### config.mk
export PLATFORM = asap7
export DESIGN_NAME = spell_mem_banked
export DESIGN_NICKNAME = d
export VERILOG_FILES = /design/src/rtl/spell_mem_banked_pkg.sv /design/src/rtl/spell_mem_banked_code_bank.sv /design/src/rtl/spell_mem_banked.sv
export SDC_FILE = /design/constraint.sdc
export NUM_CORES = 2
export LEC_CHECK = 0
export ABC_AREA = 1
export BUFFER_PORTS_ARGS = -buffer_cell BUFx2_ASAP7_75t_R
export CAP_MARGIN = 20
export CELL_PAD_IN_SITES_DETAIL_PLACEMENT = 0
export CELL_PAD_IN_SITES_GLOBAL_PLACEMENT = 1
export CORE_MARGIN = 3
export CORE_UTILIZATION = 45
export CORNER = BC
export CTS_BUF_LIST = BUFx4_ASAP7_75t_R BUFx8_ASAP7_75t_R
export CTS_CLUSTER_SIZE = 25
export DETAILED_ROUTE_END_ITERATION = 12
export HOLD_SLACK_MARGIN = 3.0
export PLACE_DENSITY = 0.79
export SLEW_MARGIN = 20
export SYNTH_ARGS = -nofsm -noshare
export SYNTH_HDL_FRONTEND = slang
export SYNTH_HIERARCHICAL = 1
export SYNTH_MINIMUM_KEEP_SIZE = 0
export SYNTH_SLANG_ARGS = --single-unit
### constraint.sdc
# times in ps, capacitances in fF
create_clock -name clk -period 920 [get_ports clk]
set_input_delay 184 -clock clk [delete_from_list [all_inputs] [get_ports clk]]
set_output_delay 184 -clock clk [all_outputs]
set_load 2 [all_outputs]
### src/rtl/spell_mem_banked_pkg.sv
// Shared constants and helpers for the SPELL banked memory slice.
package spell_mem_pkg;

    localparam int unsigned RAM32_WORDS = 32;
    localparam int unsigned RAM32_BYTES = 128;
    localparam logic [4:0]  INIT_LAST   = 5'd31;

    typedef enum logic {
        PH_INIT,
        PH_RUN
    } phase_e;

    // Ceiling log2, used for elaboration-time width calculations.
    function automatic int unsigned clog2(input int unsigned v);
        int unsigned r;
        for (r = 0; (32'd1 << r) < v; r++) begin
        end
        return r;
    endfunction

endpackage

### src/rtl/spell_mem_banked_code_bank.sv
// One RAM32 code bank: bank-select and byte-lane write-enable decode in front
// of a 32x32 synchronous RAM (macro or behavioural stand-in).
module spell_code_bank
    import spell_mem_pkg::*;
#(
    parameter int unsigned BANK_W  = 1,
    parameter int unsigned BANK_ID = 0
) (
    input  logic              clk,
    input  logic              init_i,
    input  logic [4:0]        init_addr_i,
    input  logic [7:0]        fill_i,
    input  logic              req_i,
    input  logic              wr_i,
    input  logic [BANK_W-1:0] bank_i,
    input  logic [4:0]        word_i,
    input  logic [1:0]        lane_i,
    input  logic [7:0]        wdata_i,
    output logic [31:0]       rdata_o
);

    logic        hit;
    logic        en;
    logic [3:0]  we;
    logic [4:0]  a;
    logic [31:0] di;

    assign hit = (bank_i == BANK_W'(BANK_ID));

    // Init fill overrides normal accesses; a write only touches its own lane.
    always_comb begin
        en = 1'b0;
        we = '0;
        a  = word_i;
        di = {4{wdata_i}};
        if (init_i) begin
            en = 1'b1;
            we = '1;
            a  = init_addr_i;
            di = {4{fill_i}};
        end else if (req_i && hit) begin
            en = 1'b1;
            if (wr_i) begin
                we[lane_i] = 1'b1;
            end
        end
    end

`ifdef SPELL_USE_RAM32_MACRO
    RAM32 u_ram (
        .CLK (clk),
        .EN0 (en),
        .WE0 (we),
        .A0  (a),
        .Di0 (di),
        .Do0 (rdata_o)
    );
`else
    logic [31:0] mem_q [RAM32_WORDS];
    logic [31:0] rdata_q;

    // Behavioural RAM32: per-byte write, registered read of the old contents.
    always_ff @(posedge clk) begin
        if (en) begin
            for (int unsigned i = 0; i < 4; i++) begin
                if (we[i]) begin
                    mem_q[a][8*i +: 8] <= di[8*i +: 8];
                end
            end
            rdata_q <= mem_q[a];
        end
    end

    assign rdata_o = rdata_q;
`endif

endmodule

### src/rtl/spell_mem_banked.sv
// SPELL internal memory: banked RAM32 code memory with init fill, flip-flop
// data memory, wait states, range check and select/data_ready handshake.
module spell_mem_banked
    import spell_mem_pkg::*;
#(
    parameter int unsigned ADDR_W        = 8,
    parameter int unsigned CODE_BANKS    = 2,
    parameter int unsigned DATA_MEM_SIZE = 32,
    parameter int unsigned WAIT_CYCLES   = 0,
    parameter logic [7:0]  CODE_FILL     = 8'hFF
) (
    input  logic              clk,
    input  logic              rst_n,
    input  logic              select,
    input  logic [ADDR_W-1:0] addr,
    input  logic [7:0]        data_in,
    input  logic              memory_type_data,
    input  logic              write,
    output logic [7:0]        data_out,
    output logic              data_ready,
    output logic              busy,
    output logic              error
);

    localparam int unsigned BANK_W     = ADDR_W - 7;
    localparam int unsigned NSLOT      = 1 << BANK_W;
    localparam int unsigned DATA_AW    = clog2(DATA_MEM_SIZE);
    localparam int unsigned CODE_LIMIT = CODE_BANKS * RAM32_BYTES;

    phase_e              phase_q;
    logic [4:0]          init_addr_q;
    logic [2:0]          cnt_q;
    logic                ready_q;
    logic                err_q;
    logic                rd_q;
    logic                type_q;
    logic [BANK_W-1:0]   bank_q;
    logic [1:0]          lane_q;
    logic [7:0]          dout_q;
    logic [7:0]          dmem_q [DATA_MEM_SIZE];

    logic [31:0]         addr_ext;
    logic                oor;
    logic                busy_w;
    logic                go;
    logic                code_req;
    logic                code_wr;
    logic [BANK_W-1:0]   bank_a;
    logic [DATA_AW-1:0]  didx;
    logic [31:0]         bank_rdata [NSLOT];
    logic [31:0]         sel_word;

    assign busy_w   = (phase_q == PH_INIT);
    assign addr_ext = {{(32-ADDR_W){1'b0}}, addr};
    assign oor      = memory_type_data ? (addr_ext >= DATA_MEM_SIZE)
                                       : (addr_ext >= CODE_LIMIT);
    assign bank_a   = addr[ADDR_W-1:7];
    assign didx     = addr[DATA_AW-1:0];

    // Execution is gated by rst_n so a reset landing on the execute cycle
    // cannot commit the combinationally-decoded RAM write.
    assign go       = rst_n && !busy_w && select && !ready_q && (cnt_q == 3'd0);
    assign code_req = rst_n && !busy_w && select && !memory_type_data;
    assign code_wr  = go && write && !memory_type_data && !oor;

    for (genvar b = 0; b < NSLOT; b++) begin : g_bank
        if (b < CODE_BANKS) begin : g_inst
            spell_code_bank #(
                .BANK_W  (BANK_W),
                .BANK_ID (b)
            ) u_bank (
                .clk         (clk),
                .init_i      (busy_w),
                .init_addr_i (init_addr_q),
                .fill_i      (CODE_FILL),
                .req_i       (code_req),
                .wr_i        (code_wr),
                .bank_i      (bank_a),
                .word_i      (addr[6:2]),
                .lane_i      (addr[1:0]),
                .wdata_i     (data_in),
                .rdata_o     (bank_rdata[b])
            );
        end else begin : g_empty
            assign bank_rdata[b] = '0;
        end
    end

    // Init sequencer, wait counter, handshake and data memory.
    always_ff @(posedge clk) begin
        if (!rst_n) begin
            phase_q     <= PH_INIT;
            init_addr_q <= '0;
            cnt_q       <= '0;
            ready_q     <= 1'b0;
            err_q       <= 1'b0;
            rd_q        <= 1'b0;
            type_q      <= 1'b0;
            bank_q      <= '0;
            lane_q      <= '0;
            dout_q      <= '0;
            for (int unsigned i = 0; i < DATA_MEM_SIZE; i++) begin
                dmem_q[i] <= '0;
            end
        end else begin
            if (phase_q == PH_INIT) begin
                init_addr_q <= init_addr_q + 5'd1;
                if (init_addr_q == INIT_LAST) begin
                    phase_q <= PH_RUN;
                end
            end
            if (busy_w || !select) begin
                ready_q <= 1'b0;
                err_q   <= 1'b0;
                cnt_q   <= 3'(WAIT_CYCLES);
            end else if (!ready_q) begin
                if (cnt_q != 3'd0) begin
                    cnt_q <= cnt_q - 3'd1;
                end else begin
                    ready_q <= 1'b1;
                    err_q   <= oor;
                    rd_q    <= !write;
                    type_q  <= memory_type_data;
                    bank_q  <= bank_a;
                    lane_q  <= addr[1:0];
                    if (memory_type_data) begin
                        dout_q <= oor ? 8'h00 : dmem_q[didx];
                        if (write && !oor) begin
                            dmem_q[didx] <= data_in;
                        end
                    end
                end
            end
        end
    end

    assign sel_word = bank_rdata[bank_q];

    // Output mux; anything but a completed in-range read shows 8'h00.
    always_comb begin
        data_out = 8'h00;
        if (ready_q && !err_q && rd_q) begin
            data_out = type_q ? dout_q : sel_word[8*lane_q +: 8];
        end
    end

    assign data_ready = ready_q;
    assign busy       = busy_w;
    assign error      = err_q;

endmodule

Yosys cells after proc, flatten, opt, wreduce, memory -nomap -nowiden
Memories as Yosys holds them, arrays and structs flattened. A register that Yosys moved wholly into a read port is not among the register bits.
Index checks and enable logic that the tools add are counted.
{"block": "totals", "ff_bits": 24, "ramBits": 2304, "mem_count": 3, "out_inout_bits": 11, "in_bits": 21, "wordCells": 117}
{"block": "classes", "magnitude_cmp": 5, "n_eq_ne": 1, "muxes": 59, "bitwise": 7, "addsub": 2, "shifts": 1, "n_reduce_logical": 29}
{"name": "g_bank[0].g_inst.u_bank.mem_q", "depth": 32, "word_bits": 32, "read_ports": 1, "rd_ports_with_merged_regs": 1, "write_ports": 1, "line_no": "spell_mem_banked_code_bank.sv:59", "source": "logic [31:0] mem_q [RAM32_WORDS];"}
{"name": "g_bank[1].g_inst.u_bank.mem_q", "depth": 32, "word_bits": 32, "read_ports": 1, "rd_ports_with_merged_regs": 1, "write_ports": 1, "line_no": "spell_mem_banked_code_bank.sv:59"}
{"name": "dmem_q", "depth": 32, "word_bits": 8, "read_ports": 1, "rd_ports_with_merged_regs": 0, "write_ports": 32, "line_no": "spell_mem_banked.sv:40", "source": "logic [7:0] dmem_q [DATA_MEM_SIZE];"}
{"op": "32-bit 2-to-1 mux", "n": 4}
{"op": "1-bit 2-to-1 mux", "n": 43}
{"op": "8-bit 2-to-1 mux", "n": 4}
{"op": "32-bit by 6-bit indexed part select with 8-bit output", "n": 1}
{"op": "4-bit 2-to-1 mux", "n": 5}
{"op": "1-bit logical AND", "n": 14}
{"op": "5-bit 2-to-1 mux", "n": 2}
{"op": "8-bit by 9-bit greater-or-equal comparator with 1-bit output (second input constant)", "n": 1}
{"op": "8-bit by 6-bit greater-or-equal comparator with 1-bit output (second input constant)", "n": 1}
{"op": "8-bit OR reduction", "n": 1}
{"op": "1-bit zero test", "n": 6}
{"op": "1-bit inverter", "n": 6}
{"op": "5-bit by 1-bit adder with 5-bit output (second input constant)", "n": 1}
{"op": "5-bit equality test (second input constant)", "n": 1}
{"op": "2-bit AND reduction", "n": 2}
{"op": "4-bit AND reduction", "n": 1}
{"op": "3-bit zero test", "n": 1}
{"op": "2-bit by 3-bit less-than comparator with 1-bit output (second input constant)", "n": 1}
{"op": "3-bit AND reduction", "n": 1}
{"op": "3-bit nonzero test", "n": 1}
{"op": "3-bit by 1-bit subtractor with 3-bit output (second input constant)", "n": 1}
{"op": "1-bit demux with 2-bit select", "n": 1}
{"op": "2-bit by 1-bit greater-or-equal comparator with 1-bit output (second input constant)", "n": 1}
{"op": "2-bit greater-or-equal comparator (second input constant)", "n": 1}
{"op": "other kinds (3)", "n": 3}

Logic depth before layout (Yosys ltp)
{"block": "depth", "word_depth": 13, "mapped_depth": 12, "depth_no_buf": 10}

Hierarchy
The synthesis kept the hierarchy.
{"mod": "spell_code_bank (g_bank[0].g_inst.u_bank)", "area_each_um2": 817.063, "instances": 1, "seq_area_each_um2": 307.930, "cells_each": 6763}
{"mod": "spell_code_bank (g_bank[1].g_inst.u_bank)", "area_each_um2": 815.386, "instances": 1, "seq_area_each_um2": 307.930, "cells_each": 6753}
{"mod": "spell_mem_banked", "area_each_um2": 241.561, "instances": 1, "seq_area_each_um2": 81.648, "cells_each": 1719}

Worst setup path after synthesis
OpenSTA, ideal clock, no wires.
{"block": "synth_timing", "kind": "input to register", "start": "input rst_n", "end": "memory g_bank[1].g_inst.u_bank.mem_q[25][14]", "required_ps": 904.9, "arrival_ps": 449.5, "stages": 11, "slack_ps": 455.4, "setup_time_ps": 15.1, "cell_sequence": "BUFx3 AND3x1 AND2x2 AND4x1 AND4x1 AO21x1 BUFx2 NAND2x1 BUFx2 NAND2x1 OA21x2"}
{"element": "from (decl)", "line_no": "spell_mem_banked.sv:13", "source": "input logic rst_n,"}
{"element": "1-bit logical AND (*) (3 in series)", "line_no": "spell_mem_banked.sv:63", "source": "assign code_req = rst_n && !busy_w && select && !memory_type_data;"}
{"element": "via code_req", "line_no": "spell_mem_banked.sv:46", "source": "logic code_req;"}
{"element": "1-bit logical AND (*)", "line_no": "spell_mem_banked_code_bank.sv:41", "source": "end else if (req_i && hit) begin"}
{"element": "4-bit 2-to-1 mux", "line_no": "spell_mem_banked_code_bank.sv:41"}
{"element": "4-bit 2-to-1 mux", "line_no": "spell_mem_banked_code_bank.sv:36", "source": "if (init_i) begin"}
{"element": "1-bit 2-to-1 mux", "line_no": "spell_mem_banked_code_bank.sv:66", "source": "if (we[i]) begin"}
{"element": "1-bit 2-to-1 mux (*)", "line_no": "spell_mem_banked_code_bank.sv:64", "source": "if (en) begin"}
{"element": "1-bit 2-to-1 mux (implied by the code) (*)", "line_no": "spell_mem_banked_code_bank.sv:67", "source": "mem_q[a][8*i +: 8] <= di[8*i +: 8];"}
{"element": "to (decl)", "line_no": "spell_mem_banked_code_bank.sv:59"}
The timed path passes the listed nets; every way through them passes the cells marked *.

Final worst setup path
{"block": "layout_timing", "start": "register bank_q", "end": "output data_out[7]"}
{"block": "layout_via", "elab_chain_cells": 7}
{"element": "from (decl)", "line_no": "spell_mem_banked.sv:37", "source": "logic [BANK_W-1:0] bank_q;"}
{"element": "from (signal assigned)", "line_no": "spell_mem_banked.sv:124", "source": "bank_q <= bank_a;"}
{"element": "1-bit inverter with 2-bit output (implied by the code)", "line_no": "spell_mem_banked.sv:137", "source": "assign sel_word = bank_rdata[bank_q];"}
{"element": "32-bit 2-to-1 mux (implied by the code) (3 in series)", "line_no": "spell_mem_banked.sv:137"}
{"element": "32-bit by 6-bit indexed part select with 8-bit output", "line_no": "spell_mem_banked.sv:143", "source": "data_out = type_q ? dout_q : sel_word[8*lane_q +: 8];"}
{"element": "8-bit 2-to-1 mux", "line_no": "spell_mem_banked.sv:143"}
{"element": "8-bit 2-to-1 mux", "line_no": "spell_mem_banked.sv:142", "source": "if (ready_q && !err_q && rd_q) begin"}
{"element": "to (decl)", "line_no": "spell_mem_banked.sv:19", "source": "output logic [7:0] data_out,"}
Every way passes these cells. The select of a mux whose other input is x is not followed.

==> results.md <==
- Drt drc: 0
- Post-Syn Instances: 15200
- Fmax: 1.60 GHz
- Vias/cell: 8.27
- Std-Cell Core Area: 0.00414 mm^2
- Ys Warns: 34
- Clock latency on the worst-skew pair: 106 ps
- Setup Skew: 9.37 ps
- Area growth from synthesis to layout: 1.14%
- FF-to-FF setup slack: 350 ps
- Slew @ Worst Pin: 348 ps
- RePlAce Congestion: 0.591
- Antenna diodes: 0
- Yosys reg bits: 2392
- Crit-path most repeated cell: OA21x2
- Starting density of the core: 0.452
- CTS Buf Count: 292
- Combinational share of power: 0.155
- CTS tree: built
- Net switching power: 2610 uW
- Worst setup SP type: flop
- H-Tree Depth: 5
- Final setup violation count: 0
- Setup TNS: 0 ps
- CP Data Required Time: 736 ps
- Setup Fix Bufs, Post-CTS: 0
- Clock Path Buffers: 4
- R2R Path Start: phase_q
- Clk slew on worst S/H paths: 11 ps
- Worst R2R End: g_bank[0].g_inst.u_bank/mem_q[23][29]
- Period minus WS final: 627 ps
- First-pass GRT wire length: 67100 um
- Leakage Power: 1.18 uW
- Vias in the first global route: 108000
- Critical Path Start: bank_q
- Power per cell area: 5100 mW/mm^2
- Clk network pwr share: 0.364
- Failing checks: max-slew violations
- Rel. slew slack: -0.0866
- Die Y-Extent: 70.5 um
- CTS resizes: 0
- Arrival time at the worst endpoint: 443 ps
- Total track usage: 0.108
- Fin. max-slew vios: 37
- Most used DFF post-synth: DFFHQNx1
- Die footprint: 0.00497 mm^2
- Setup CP Type: flop to primary output
- Crit end category: primary output
- Total gr overflow: 0
- CP max-delay cell: INVx1
- Hold-fix buffers, CTS: 0
- WL final: 46400 um
- # rows: 238
- VDD IR max: 0.00194 V
- Most common cell after layout, fill and taps aside: DFFHQNx1
- Post-DP HPWL: 28800 um
- Maximum number of pins on one net before global-route repair: 97
- Worst-path cell chain: INVx1, OA21x2, OA21x2, OAI21x1, OA21x2, AOI21x1, BUFx2
- Sink Count: 2392
- RSZ-0062 raised after global routing: false
- Post-synthesis sequential area ratio: 0.372
- Most frequent cells in the layout: DFFHQNx1, NOR2x1, OAI21x1
- Total Power: 9670 uW
- Port-buffer cells: 31
- Capture point of the worst path: data_out[7]
- Hold violation count in the final report: 0
- Sw frac: 0.270
- Die width: 70.5 um
- Final ANT Viol Nets: 0
- Via count: 127000
- Mapped cell area: 0.00187 mm^2
- Boundary Pins: 32
- Min-delay worst type: flop to flop
- Root Buffer: BUFx8
- Avg WL per Cell: 3.02 um
- Mean Syn Cell Area: 0.123 um^2
- CP peak stage delay: 112 ps
- Initial DRC Count: 1808
- Post-route clock period utilization: 0.681
- Dpl cells: 14900
- Crit Path Max Fanout: 33
- First-pass DRT Iterations: 5
- Share of cells above drive strength 1: 0.0954
- # nets final: 14500
- Sequential power share: 0.481
- R2R depth: 9
- Asr flop ratio synth: 0
- Internal Power: 7060 uW
- Max Cap Viol: 0
- Synth unique cells: 33
- Status: complete, but fails checks
- Fin cells: 15400
## cell usage after synthesis, types with 15 or more instances
| cell | count | share of area |
|---|---|---|
| NOR2x1 | 2313 | 0.11 |
| AOI21x1 | 978 | 0.061 |
| INVx1 | 1715 | 0.040 |
| AO21x1 | 2087 | 0.097 |
| BUFx3 | 295 | 0.014 |
| AND3x1 | 158 | 0.0074 |
| BUFx2 | 984 | 0.038 |
| AND2x2 | 49 | 0.0023 |
| OA21x2 | 425 | 0.023 |
| NAND3x1 | 256 | 0.022 |
| DFFHQNx1 | 2392 | 0.37 |
| AND2x4 | 22 | 0.0017 |
| NAND2x2 | 119 | 0.0093 |
| BUFx4f | 15 | 0.00093 |
| NOR3x1 | 130 | 0.011 |
| NAND2x1 | 920 | 0.043 |
| OAI21x1 | 2287 | 0.14 |
## cell type report
cell class,count,area [um^2]
clock buffers,459,73.0
clock inverters,37,3.51
fillers,21500,2250
inverters,1731,76.2
multi-input cells,9797,1000
flip-flops and latches,2392,698
well taps,716,20.9
tie cells,16,0.700
repair buffers,216,24.0
## metal layers
layer,vias up,track usage,wire [um]
M2,72000,0.259,18100
M7,-,0,6
M1,47600,-,-
M6,3,0,0
M5,3,0.0181,1110
M4,675,0.0210,4420
M3,6698,0.224,22700
## logic make-up after synthesis
family / after synthesis / synth area share
other: 1 / 0.0000233
and+or+nand+nor: 4018 / 0.209
buffers and inverters: 3045 / 0.0948
DFF: 2392 / 0.372
AOI/OAI and AO/OA: 5779 / 0.324
## critical path, delay by kind of cell (launching register included)
kind	cells	cell delay, ps
buffers and inverters	2	137
DFF	1	93
AOI/OAI and AO/OA	5	102
## power by group through the flow
stage | sequential [uW] | combinational, uW | clock, uW
2_1_floorplan | 4760 | 1310 | 0
3_3_place_gp | 4780 | 1470 | 0
3_5_place_dp | 4780 | 1470 | 0
4_1_cts | 4660 | 1480 | 3530
5_1_grt | 4670 | 1560 | 3660
6_report | 4660 | 1500 | 3520
## sequential cells by signal (all words and copies together), names as in the netlist
register	count
g_bank.g_inst.u_bank/rdata_o	64
bank_q	1
error	1
type_q	1
rd_q	1
phase_q	1
lane_q	2
data_ready	1
cnt_q	3
init_addr_q	5
dmem_q	256
dout_q	8
g_bank.g_inst.u_bank/mem_q	2048
## worst min path at each step
stage / start / endpoint / cells past startpoint
final: g_bank[0].g_inst.u_bank/mem_q[15][19] / g_bank[0].g_inst.u_bank/mem_q[15][19] / 1
after global routing: g_bank[0].g_inst.u_bank/mem_q[15][19] / g_bank[0].g_inst.u_bank/mem_q[15][19] / 1
after CTS: g_bank[0].g_inst.u_bank/mem_q[15][19] / g_bank[0].g_inst.u_bank/mem_q[15][19] / 1
after detailed placement: g_bank[0].g_inst.u_bank/mem_q[15][19] / g_bank[0].g_inst.u_bank/mem_q[15][19] / 1
after global placement: g_bank[0].g_inst.u_bank/mem_q[15][19] / g_bank[0].g_inst.u_bank/mem_q[15][19] / 1
after floorplan: g_bank[0].g_inst.u_bank/mem_q[15][2] / g_bank[0].g_inst.u_bank/mem_q[15][2] / 1
## metrics by stage
stage          cell area [um^2]  utilization  setup slack, ps  hold slack [ps]
6_report                   1900        0.457              293             35.5
3_3_place_gp               1820        0.438              251             34.8
2_1_floorplan              1870            -              455             34.0
4_1_cts                    1890        0.457              270             35.5
3_5_place_dp               1820        0.438              251             35.1
5_1_grt                    1900        0.457              269             35.8
Note: power is estimated with default switching activity, not from simulation.
